`config.mk`:
```
export PLATFORM = ihp-sg13g2
export DESIGN_NAME = axi4_lite_reg_bank
export DESIGN_NICKNAME = d
export VERILOG_FILES = /design/src/rtl/axi4_lite_reg_bank.sv
export SDC_FILE = /design/constraint.sdc
export NUM_CORES = 1
export LEC_CHECK = 0
export BUFFER_PORTS_ARGS = -buffer_cell sg13g2_buf_2
export CORE_MARGIN = 25
export CORE_UTILIZATION = 55
export CTS_CLUSTER_SIZE = 5
export DETAILED_ROUTE_END_ITERATION = 12
export PLACE_DENSITY_LB_ADDON = 0.3
export SLEW_MARGIN = 20
export SYNTH_ARGS = -nofsm -noshare
export SYNTH_HDL_FRONTEND = slang
export SYNTH_SLANG_ARGS = --single-unit
```
`constraint.sdc`:
```
create_clock -name clk -period 1.92 [get_ports clk]
set_input_delay 0.192 -clock clk [delete_from_list [all_inputs] [get_ports clk]]
set_output_delay 0.192 -clock clk [all_outputs]
set_load 0.1 [all_outputs]
```
`src/rtl/axi4_lite_reg_bank.sv`:
```
// AXI4-Lite slave terminating the bus in a bank of RW control registers and RO status words.
// Write AW/W are buffered independently; reads complete in one registered cycle.
module axi4_lite_reg_bank #(
    parameter int unsigned ADDR_WIDTH  = 32,
    parameter int unsigned DATA_WIDTH  = 32,
    parameter int unsigned NUM_RW_REGS = 8,
    parameter int unsigned NUM_RO_REGS = 4
) (
    input  logic                                                   clk,
    input  logic                                                   rst,
    input  logic [ADDR_WIDTH-1:0]                                  awaddr,
    input  logic [2:0]                                             awprot,
    input  logic                                                   awvalid,
    output logic                                                   awready,
    input  logic [DATA_WIDTH-1:0]                                  wdata,
    input  logic [DATA_WIDTH/8-1:0]                                wstrb,
    input  logic                                                   wvalid,
    output logic                                                   wready,
    output logic [1:0]                                             bresp,
    output logic                                                   bvalid,
    input  logic                                                   bready,
    input  logic [ADDR_WIDTH-1:0]                                  araddr,
    input  logic [2:0]                                             arprot,
    input  logic                                                   arvalid,
    output logic                                                   arready,
    output logic [DATA_WIDTH-1:0]                                  rdata,
    output logic [1:0]                                             rresp,
    output logic                                                   rvalid,
    input  logic                                                   rready,
    output logic [NUM_RW_REGS*DATA_WIDTH-1:0]                      ctrl_regs,
    output logic [NUM_RW_REGS-1:0]                                 ctrl_wr_pulse,
    input  logic [((NUM_RO_REGS > 0) ? NUM_RO_REGS : 1)*DATA_WIDTH-1:0] status_in
);

    localparam int unsigned STRB_W  = DATA_WIDTH / 8;
    localparam int unsigned IDX_LSB = $clog2(STRB_W);
    localparam int unsigned IDX_W   = ADDR_WIDTH - IDX_LSB;
    localparam logic [1:0]  RESP_OKAY   = 2'b00;
    localparam logic [1:0]  RESP_SLVERR = 2'b10;

    generate
        if (!(DATA_WIDTH == 32 || DATA_WIDTH == 64)) begin : g_bad_data_width
            $error("axi4_lite_reg_bank: DATA_WIDTH must be 32 or 64");
        end
        if (NUM_RW_REGS < 1) begin : g_bad_num_rw
            $error("axi4_lite_reg_bank: NUM_RW_REGS must be at least 1");
        end
    endgenerate

    logic                    r_live;
    logic                    r_aw_held;
    logic [IDX_W-1:0]        r_aw_idx;
    logic                    r_w_held;
    logic [DATA_WIDTH-1:0]   r_wdata;
    logic [STRB_W-1:0]       r_wstrb;
    logic                    r_bvalid;
    logic [1:0]              r_bresp;
    logic                    r_rvalid;
    logic [DATA_WIDTH-1:0]   r_rdata;
    logic [1:0]              r_rresp;
    logic [DATA_WIDTH-1:0]   r_regs [NUM_RW_REGS];
    logic [NUM_RW_REGS-1:0]  r_wr_pulse;

    logic                    w_aw_hs;
    logic                    w_w_hs;
    logic                    w_ar_hs;
    logic                    w_commit;
    logic [NUM_RW_REGS-1:0]  w_wr_sel;
    logic                    w_wr_hit;
    logic [IDX_W-1:0]        w_ar_idx;
    logic [DATA_WIDTH-1:0]   w_rd_data;
    logic [1:0]              w_rd_resp;
    logic                    w_unused_ok;

    // Ready flags are pure functions of flops; r_live keeps them low through reset.
    assign awready  = r_live & ~r_aw_held & ~r_bvalid;
    assign wready   = r_live & ~r_w_held  & ~r_bvalid;
    assign arready  = r_live & ~r_rvalid;

    assign w_aw_hs  = awvalid & awready;
    assign w_w_hs   = wvalid  & wready;
    assign w_ar_hs  = arvalid & arready;
    assign w_commit = r_aw_held & r_w_held;
    assign w_ar_idx = araddr[ADDR_WIDTH-1:IDX_LSB];

    assign bvalid        = r_bvalid;
    assign bresp         = r_bresp;
    assign rvalid        = r_rvalid;
    assign rdata         = r_rdata;
    assign rresp         = r_rresp;
    assign ctrl_wr_pulse = r_wr_pulse;

    assign w_unused_ok = &{1'b0, awprot, arprot, awaddr[IDX_LSB-1:0], araddr[IDX_LSB-1:0]};

    generate
        for (genvar g = 0; g < NUM_RW_REGS; g++) begin : g_ctrl_out
            assign ctrl_regs[g*DATA_WIDTH +: DATA_WIDTH] = r_regs[g];
        end
    endgenerate

    // One-hot RW select for the held write address; no hit means RO or out of range.
    always_comb begin
        w_wr_sel = '0;
        for (int i = 0; i < NUM_RW_REGS; i++) begin
            if (r_aw_idx == IDX_W'(i)) begin
                w_wr_sel[i] = 1'b1;
            end
        end
    end

    assign w_wr_hit = |w_wr_sel;

    // Read data mux: RW bank, then status words, otherwise SLVERR with zero data.
    always_comb begin
        w_rd_data = '0;
        w_rd_resp = RESP_SLVERR;
        for (int i = 0; i < NUM_RW_REGS; i++) begin
            if (w_ar_idx == IDX_W'(i)) begin
                w_rd_data = r_regs[i];
                w_rd_resp = RESP_OKAY;
            end
        end
        for (int k = 0; k < NUM_RO_REGS; k++) begin
            if (w_ar_idx == IDX_W'(NUM_RW_REGS + k)) begin
                w_rd_data = status_in[k*DATA_WIDTH +: DATA_WIDTH];
                w_rd_resp = RESP_OKAY;
            end
        end
    end

    // Write channel holding registers and B response.
    always_ff @(posedge clk) begin
        if (rst) begin
            r_live     <= 1'b0;
            r_aw_held  <= 1'b0;
            r_aw_idx   <= '0;
            r_w_held   <= 1'b0;
            r_wdata    <= '0;
            r_wstrb    <= '0;
            r_bvalid   <= 1'b0;
            r_bresp    <= RESP_OKAY;
            r_wr_pulse <= '0;
        end else begin
            r_live     <= 1'b1;
            r_wr_pulse <= '0;
            if (w_aw_hs) begin
                r_aw_held <= 1'b1;
                r_aw_idx  <= awaddr[ADDR_WIDTH-1:IDX_LSB];
            end
            if (w_w_hs) begin
                r_w_held <= 1'b1;
                r_wdata  <= wdata;
                r_wstrb  <= wstrb;
            end
            if (w_commit) begin
                r_aw_held  <= 1'b0;
                r_w_held   <= 1'b0;
                r_bvalid   <= 1'b1;
                r_bresp    <= w_wr_hit ? RESP_OKAY : RESP_SLVERR;
                r_wr_pulse <= w_wr_sel;
            end else if (r_bvalid && bready) begin
                r_bvalid <= 1'b0;
            end
        end
    end

    // RW register bank with per-byte strobes.
    always_ff @(posedge clk) begin
        if (rst) begin
            for (int i = 0; i < NUM_RW_REGS; i++) begin
                r_regs[i] <= '0;
            end
        end else if (w_commit) begin
            for (int i = 0; i < NUM_RW_REGS; i++) begin
                for (int j = 0; j < STRB_W; j++) begin
                    if (w_wr_sel[i] && r_wstrb[j]) begin
                        r_regs[i][j*8 +: 8] <= r_wdata[j*8 +: 8];
                    end
                end
            end
        end
    end

    // Read channel: data is captured at the AR handshake and held until accepted.
    always_ff @(posedge clk) begin
        if (rst) begin
            r_rvalid <= 1'b0;
            r_rdata  <= '0;
            r_rresp  <= RESP_OKAY;
        end else if (w_ar_hs) begin
            r_rvalid <= 1'b1;
            r_rdata  <= w_rd_data;
            r_rresp  <= w_rd_resp;
        end else if (r_rvalid && rready) begin
            r_rvalid <= 1'b0;
        end
    end

endmodule
```
Word level (Yosys, flattened, before mapping)
Memories as Yosys holds them, arrays and structs flattened.
Index checks and enable logic that the tools add are counted.
{"block": "classes", "eq_ne": 18, "mux": 200, "bitwise_logic": 46, "n_reduce_logical": 41}
{"operator": "$mux 32", "n": 12}
{"operator": "$mux 8", "n": 32}
{"operator": "$eq 30x3->1 const B", "n": 8}
{"operator": "$mux 1", "n": 143}
{"operator": "$eq 30x2->1 const B", "n": 4}
{"operator": "$eq 30x4->1 const B", "n": 4}
{"operator": "$eq 30x1->1 const B", "n": 2}
{"operator": "$logic_not 30->1", "n": 2}
{"operator": "$logic_and 1x1->1", "n": 34}
{"operator": "$or 1x1->1", "n": 32}
{"operator": "$mux 2", "n": 13}
{"operator": "$and 1x1->1", "n": 9}
{"operator": "$reduce_or 8->1", "n": 1}
{"operator": "$not 1->1", "n": 5}
{"operator": "$reduce_bool 2->1", "n": 2}
{"operator": "$reduce_or 2->1", "n": 2}
{"block": "totals", "regBits": 115, "ramBits": 256, "inputBits": 241, "out_inout_bits": 305, "word_cells": 318, "memories": 1}
{"name": "r_regs", "depth": 8, "width": 32, "rd": 8, "rd_ports_with_merged_regs": 0, "wr": 8, "line": "61", "rtl": "logic [DATA_WIDTH-1:0] r_regs [NUM_RW_REGS];"}

Longest topological paths before layout
Gate-level depths: netlist (run 1).
{"block": "logic_depth", "ltp_word": 13, "mapped_depth": 12, "depth_no_buf": 7}

Worst setup path before layout (run 1)
OpenSTA, ideal clock, no wires.
{"block": "synth_path", "path_type": "flip-flop to flip-flop", "startpoint": "reg r_rvalid (netlist: rvalid)", "endpoint": "reg r_rdata[7] (netlist: rdata[7])", "setup_ps": 129, "arrival_time_ps": 1932, "t_required_ps": 1791, "path_slack_ps": -141, "stages_incl_launch_ff": 8, "path_buffers": 2, "synth_period_minus_slack_ps": 2061, "path_cell_list": "dfrbpq_1 -> nor2b_1 -> and2_1 -> buf_1 -> buf_1 -> nand2_1 -> a221oi_1 -> a21oi_1"}
{"block": "synth_via", "elab_chain_cells": 3}
{"item": "start: declaration", "line": "58", "rtl": "logic r_rvalid;"}
{"item": "start signal: assignment", "line": "187", "rtl": "r_rvalid <= 1'b0;"}
{"item": "start signal: assignment", "line": "191", "rtl": "r_rvalid <= 1'b1;"}
{"item": "start signal: assignment", "line": "195", "rtl": "r_rvalid <= 1'b0;"}
{"item": "$not 1->1", "line": "78", "rtl": "assign arready = r_live & ~r_rvalid;"}
{"item": "$and 1x1->1", "line": "78"}
{"item": "named net arready", "line": "25", "rtl": "output logic arready,"}
{"item": "$and 1x1->1", "line": "82", "rtl": "assign w_ar_hs = arvalid & arready;"}
{"item": "end signal: assignment", "line": "192", "rtl": "r_rdata <= w_rd_data;"}
{"item": "end: declaration", "line": "59", "rtl": "logic [DATA_WIDTH-1:0] r_rdata;"}
The timed path passes the listed nets, and every way through them passes these cells.
A chain may end at the register's enable or synchronous reset.

==> results of run 1 <==
-- flip-flops by register name, summed over array words and instances, names as in the netlist, 4 cells and up --
name / flops
rdata: 32
r_wdata: 32
ctrl_wr_pulse: 8
r_regs: 256
r_aw_idx: 30
r_wstrb: 4
-- cell families after synthesis --
| logic type | Yosys count |
|---|---|
| AND/OR/NAND/NOR | 730 |
| AO/OA/AOI/OAI | 393 |
| flip-flops | 369 |
| buffers and inverters | 229 |
| multiplexers | 226 |
| other | 2 |
-- worst min path at each step --
| stage | to | cells after the start | slack [ns] | startpoint |
|---|---|---|---|---|
| floorplan | r_aw_idx[21]$_SDFFE_PP0P_ | 2 | 0.28 | r_aw_idx[21]$_SDFFE_PP0P_ |
| global placement | r_wdata[30]$_SDFFE_PP0P_ | 2 | 0.28 | r_wdata[30]$_SDFFE_PP0P_ |
| detailed placement | r_wdata[15]$_SDFFE_PP0P_ | 2 | 0.29 | r_wdata[15]$_SDFFE_PP0P_ |
| CTS | rdata[26]$_SDFFE_PP0P_ | 3 | 0.007 | status_in[26] |
| global route | rdata[29]$_SDFFE_PP0P_ | 3 | 0.01 | status_in[125] |
| finish | rdata[10]$_SDFFE_PP0P_ | 5 | 0.05 | status_in[42] |
-- where the power goes --
| part | total [mW] | switching (mW) | internal, mW |
|---|---|---|---|
| sequential | 10.6 | 0.0528 | 10.6 |
| combinational | 1.12 | 0.742 | 0.381 |
| clock | 10.3 | 2.97 | 7.28 |
| total | 22.0 | 3.77 | 18.2 |
-- stage by stage --
step | utilization | power (mW) | instance area, µm² | hold slack [ns]
2_1_floorplan | - | 11.3 | 38800 | 0.277
3_3_place_gp | 0.665 | 11.6 | 43000 | 0.284
3_5_place_dp | 0.665 | 11.7 | 43000 | 0.291
4_1_cts | 0.750 | 21.9 | 48500 | 0.00748
5_1_grt | 0.750 | 22.3 | 48500 | 0.0136
6_report | 0.750 | 22.0 | 48500 | 0.0498
-- cell type report --
cell class / instances / area (µm²) / area share
sequential: 369 / 18100 / 0.373
multi-input combinational: 1349 / 14900 / 0.308
timing repair buffer: 884 / 8400 / 0.173
clock buffer: 97 / 4380 / 0.0902
tie: 371 / 2690 / 0.0555
inverter: 9 / 49.0 / 0.00101
clock inverter: 1 / 5.44 / 0.000112
-- worst register-to-register path: cells and delay by family, from the launching register on --
kind	cells	stage delay (ns)
muxes	1	0.21
and+or+nand+nor	5	1.13
DFF	1	0.19
buffers and inverters	1	0.12
-- cells in the final DEF (no fill, tap or decap) --
cell type / netlist / final
or2_1: 5 / 5
a22oi_1: 106 / 106
nor2_1: 47 / 46
and2_2: 5 / 6
nand2_1: 294 / 293
nand3_1: 12 / 12
tielo: 1 / 2
a221oi_1: 43 / 43
o21ai_1: 58 / 58
nor2b_2: 0 / 1
dlygate4sd3_1: 0 / 69
buf_16: 0 / 96
a21oi_1: 121 / 121
buf_1: 82 / 200
buf_4: 54 / 12
nor4_2: 12 / 13
a21o_1: 1 / 1
nand2b_1: 6 / 6
nor3_1: 17 / 17
a21oi_2: 64 / 64
and4_1: 13 / 13
nor4_1: 7 / 6
and3_1: 9 / 9
nand2_2: 37 / 38
mux2_1: 226 / 226
buf_2: 20 / 591
nand4_1: 14 / 14
nor2b_1: 207 / 206
and3_2: 1 / 1
inv_1: 9 / 10
tiehi: 1 / 369
dfrbpq_1: 369 / 369
and2_1: 25 / 24
nand3b_1: 2 / 2
nor3_2: 8 / 8
buf_8: 64 / 13
nor2_2: 9 / 10
-- routing by layer --
metal	track usage	vias to the layer above	wire length (µm)	part of all wire
Metal5	0.000586	-	310	0.0025
Metal3	0.256	1193	53100	0.43
Metal4	0.0280	32	11700	0.095
Metal2	0.397	9188	58000	0.47
Metal1	-	8928	-	-
-- timing repair --
action / in CTS / in global routing
setup endpoints to repair: 0 / 170
gates resized for setup: 0 / 3
hold buffers: 69 / 0
hold endpoints to repair: 69 / 0
==> reports/qor.yml, run 1 <==
fill_cells: 2676
hold_path.class: "in -> reg"
ys_seq_elements: 369
synth-xor-area-share: 0
rows: 67
synth_cell_types: 34
r2r_setup_slack_ns: 0.13
cp_max_fo: 8
grt_max_degree: 17
routed_wl_um: 123000
taps: 0
worst_path_most_repeated_cell: "nor4_2"
vias: 19300
syn_area_mm2: 0.0361
worst-path-stages: 7
dpl.cell_count: 2913
drive_gt1_frac: 0.277
cts_setup_buffers: 0
synth_compound_area_frac: 0.120
syn_inst: 1949
clk_path_buf_depth: 3
numCtsBuffers: 91
port_buffers: 533
tightest_slew_ns: 0.457
avgViaCountPerCell: 6.28
place_ws_ns: -0.134
drv_slew: 0
fmax_ghz: 0.558
postSynthAreaPerCell_um2: 18.5
grt_pass1_wl_um: 169000
path_buf_inv: 1
worst-endpoint-arrival_ns: 2.08
drv_fanout: 1
ys.flop_type: "dfrbpq_1"
drtIter0Drc: 1931
worstSetupEndpointType: "register"
critPathCapture: "r_regs[0][121]$_SDFFCE_PN0P_"
nets: 3316
wl_per_cell_um: 39.9
layout-area-overhead-vs-synth_pct: 34.4
synth_largest_area_cell: "dfrbpq_1"
slew_headroom: 0.818
cap_violations: 0
start_util: 0.558
first_global_vias: 19000
cp.required_ns: 2.21
firstDrtPassIters: 7
slowest_delay_ns: 0.27
antennaDiodeCount: 0
gp_congestion: 0.621
regToRegStartpoint: "r_aw_idx[14]$_SDFFE_PP0P_"
power.leakage_nw: 1410
gr-total-overflow: 0
die_w_um: 306
crit_slowest_cell: "nand4_1"
hold_viol: 0
drc_errors: 0
yosys.area_share.simple: 0.179
placeableCoreArea_mm2: 0.0647
cts-root-buf: "buf_8"
crit_family: "simple AND/OR/NAND/NOR gates"
final.period_utilization: 0.934
fin_cells: 3080
htreeDepth: 4
yosysMostFrequentCell: "dfrbpq_1"
yosysWarnings: 1
status: "finished, violations left"
violations: "max-fanout violations"
crit_chain: "nor4_2 > nand4_1 > nor4_2 > and3_1 > buf_8 > nand2_2 > mux2_1"
ios: 546
clock_skew_ns: 0.00995
synth_mux_area_frac: 0.114
worstSetupStartpointType: "register"
dp_hpwl_um: 96700
ant_nets: 0
cts_tree: "done"
clk_latency_ns: 0.42
antenna_found_initial: 0
synth_comb_area_leader: "simple AND/OR/NAND/NOR gates"
die_area_mm2: 0.0938
period_minus_slack_ns: 1.79
worst_slack_ns: 0.128
die_h_um: 306
tns_ns: 0
r2r_cells: 7
synth_top_area_frac: 0.501
ir_worst_vdd_uv: 14500
synth_top_cells_by_area: "dfrbpq_1 (50%), mux2_1 (11%), nand2_1 (5.9%), nor2b_1 (5.2%), buf_8 (4.2%)"
timing.rr.end: "r_regs[0][121]$_SDFFCE_PN0P_"
worst-setup-path-type: "reg -> reg"
rsz0062_at_grt: "no"
grtUsageTotal: 0.166
finalSetupViolCount: 0
path_clk_slew_ns: 0.02
cts_num_sinks: 369
power.density_mw_per_mm2: 453
cp-startpoint: "r_aw_idx[14]$_SDFFE_PP0P_"
ys_top_cells_by_count: "dfrbpq_1 (369), nand2_1 (294), mux2_1 (226)"
ys_seq_area_frac: 0.501
Power figures use the tool's default switching activity.
==> inputs of run 2 (changes only) <==
- MAX_ROUTING_LAYER: not set -> Metal4
==> run 2 against run 1 <==
The run still ends with max-fanout violations unresolved; core utilization unchanged; critical path depth unchanged; global-route usage increased by 6.4 points; hold slack improved by 0.00095 ns; non-clock buffer count unchanged; register-to-register slack about the same; sequential power about the same.
==> reports/qor.yml, run 2 (synthesis gave the netlist of run 1 again) <==
status: "finished, violations left"
violations: "max-fanout violations"
port_buffers: 533  # unchanged
regMostFlops: "r_regs"
period_minus_slack_ns: 1.79  # -0.00496 ns
cp_max_fo: 8  # unchanged
fin_util: 0.750  # unchanged
ios: 546  # unchanged
power_switching_mw: 3.77  # about the same
place_ws_ns: -0.134  # unchanged
wl_metal2_um: 56800  # -2.0%
metal3WireLength_um: 53400  # +0.68%
dp_hpwl_um: 96700  # unchanged
crit_chain: "nor4_2 > nand4_1 > nor4_2 > and3_1 > buf_8 > nand2_2 > mux2_1"
cts-root-buf: "buf_8"
vias: 19300  # -0.39%
nets: 3316  # unchanged
gp_congestion: 0.784  # +26%
hp-start: "status_in[26]"
final_common_cell: "buf_2"
firstDrtPassIters: 5  # -2
fmax_ghz: 0.559  # +0.28%
wl_metal4_um: 12700  # +8.3%
first_global_vias: 19000  # +0.49%
taps: 0  # unchanged
cp-startpoint: "r_aw_idx[14]$_SDFFE_PP0P_"
path_clk_slew_ns: 0.02  # about the same
power.density_mw_per_mm2: 453  # about the same
layout_common_cells: "buf_2 (591), dfrbpq_1 (369), tiehi (369)"
clk_path_buf_depth: 3  # unchanged
cap_violations: 0  # unchanged
internal-power_mw: 18.2  # about the same
cts_tree: "done"
drv_fanout: 1  # unchanged
clock_power_share: 0.466  # about the same
worstSetupStartpointType: "register"
grt_max_degree: 17  # unchanged
grt_pass1_wl_um: 170000  # +0.31%
placeableCoreArea_mm2: 0.0647  # unchanged
worst-endpoint-arrival_ns: 2.07  # about the same
routed_wl_um: 123000  # -0.11%
htreeDepth: 4  # unchanged
tightest_slew_ns: 0.433  # -0.0241 ns
drtIter0Drc: 1739  # -9.9%
layout-area-overhead-vs-synth_pct: 34.4  # unchanged
tns_ns: 0  # unchanged
die_h_um: 306  # unchanged
final.period_utilization: 0.931  # -0.00258
ant_nets: 0  # unchanged
clk_latency_ns: 0.41  # about the same
drive_gt1_frac: 0.277  # unchanged
drv_slew: 0  # unchanged
numCtsBuffers: 91  # unchanged
worst-setup-path-type: "reg -> reg"
rsz0062_at_grt: "no"
hold_viol: 0  # unchanged
finalSetupViolCount: 0  # unchanged
die_w_um: 306  # unchanged
worst_path_most_repeated_cell: "nor4_2"
clock_skew_ns: 0.0105  # +0.000525 ns
avgViaCountPerCell: 6.25  # -0.39%
slowest_delay_ns: 0.27  # about the same
antenna_found_initial: 0  # unchanged
gr-total-overflow: 0  # unchanged
largest_reg_flops: 256  # unchanged
power_frac_seq: 0.483  # about the same
crit_slowest_cell: "nand4_1"
grtUsageTotal: 0.230  # +0.0636
cp.required_ns: 2.21  # about the same
combPwrFrac: 0.051  # about the same
drc_errors: 0  # unchanged
die_area_mm2: 0.0938  # unchanged
hold_path.class: "in -> reg"
antennaDiodeCount: 0  # unchanged
slew_headroom: 0.827  # +0.00960
regToRegStartpoint: "r_aw_idx[14]$_SDFFE_PP0P_"
p_sw_frac: 0.171  # about the same
worst_slack_ns: 0.132  # +0.00496 ns
rows: 67  # unchanged
cts_num_sinks: 369  # unchanged
worstSetupEndpointType: "register"
start_util: 0.558  # unchanged
power.leakage_nw: 1410  # unchanged
wl_per_cell_um: 39.9  # -0.11%
ir_worst_vdd_uv: 14400  # -0.46%
## run 2: layout make-up
| type | count | area [µm²] |
|---|---|---|
| clock buffers | 97 | 4380 |
| clock inverters | 1 | 5.44 |
| fillers | 2676 | 16100 |
| inverters | 9 | 49.0 |
| multi-input cells | 1349 | 14900 |
| flip-flops and latches | 369 | 18100 |
| tie cells | 371 | 2690 |
| repair buffers | 884 | 8400 |
## run 2: final timing paths
path                                                     end  depth (start not counted)  slack [ns]
worst min register to register      r_wdata[27]$_SDFFE_PP0P_                          2        0.30
worst max register to register  r_regs[0][121]$_SDFFCE_PN0P_                          7        0.13
worst min-delay path                  rdata[26]$_SDFFE_PP0P_                          3        0.05
worst max-delay path            r_regs[0][121]$_SDFFCE_PN0P_                          7        0.13
## run 2: critical path: cells and delay by family (launching register included)
| kind | cells | cell delay [ns] |
|---|---|---|
| buf+inv | 1 | 0.12 |
| flops | 1 | 0.18 |
| mux | 1 | 0.20 |
| simple gates | 5 | 1.15 |
## run 2: per-stage QoR
stage,cell area [µm²],total power [mW],hold slack (ns),instances
global placement,43000,11.6,0.284,2913
global route,48500,22.3,0.0146,3080
detailed placement,43000,11.7,0.291,2913
CTS,48500,21.9,0.00748,3080
floorplan,38800,11.3,0.277,2318
finish,48500,22.0,0.0507,3080
## run 2: per-layer routing
layer / up-vias / GRT usage / part of all wire
Metal4: 0 / 0.0321 / 0.10
Metal1: 8923 / - / -
Metal5: - / - / 0
Metal3: 1185 / 0.257 / 0.43
Metal2: 9157 / 0.393 / 0.46
## run 2: power by group through the flow
stage | sequential, mW | combinational, mW | clock, mW
2_1_floorplan | 10.8 | 0.487 | 0
3_3_place_gp | 10.7 | 0.965 | 0
3_5_place_dp | 10.7 | 0.983 | 0
4_1_cts | 10.6 | 1.08 | 10.2
5_1_grt | 10.6 | 1.20 | 10.5
6_report | 10.6 | 1.12 | 10.3
## run 2: what timing repair did
item	4_1_cts	5_1_grt
hold buffers	69	0
setup endpoints to repair	0	166
endpoints found under the hold margin	69	0
resized for setup	0	3
setup buffers	0	0
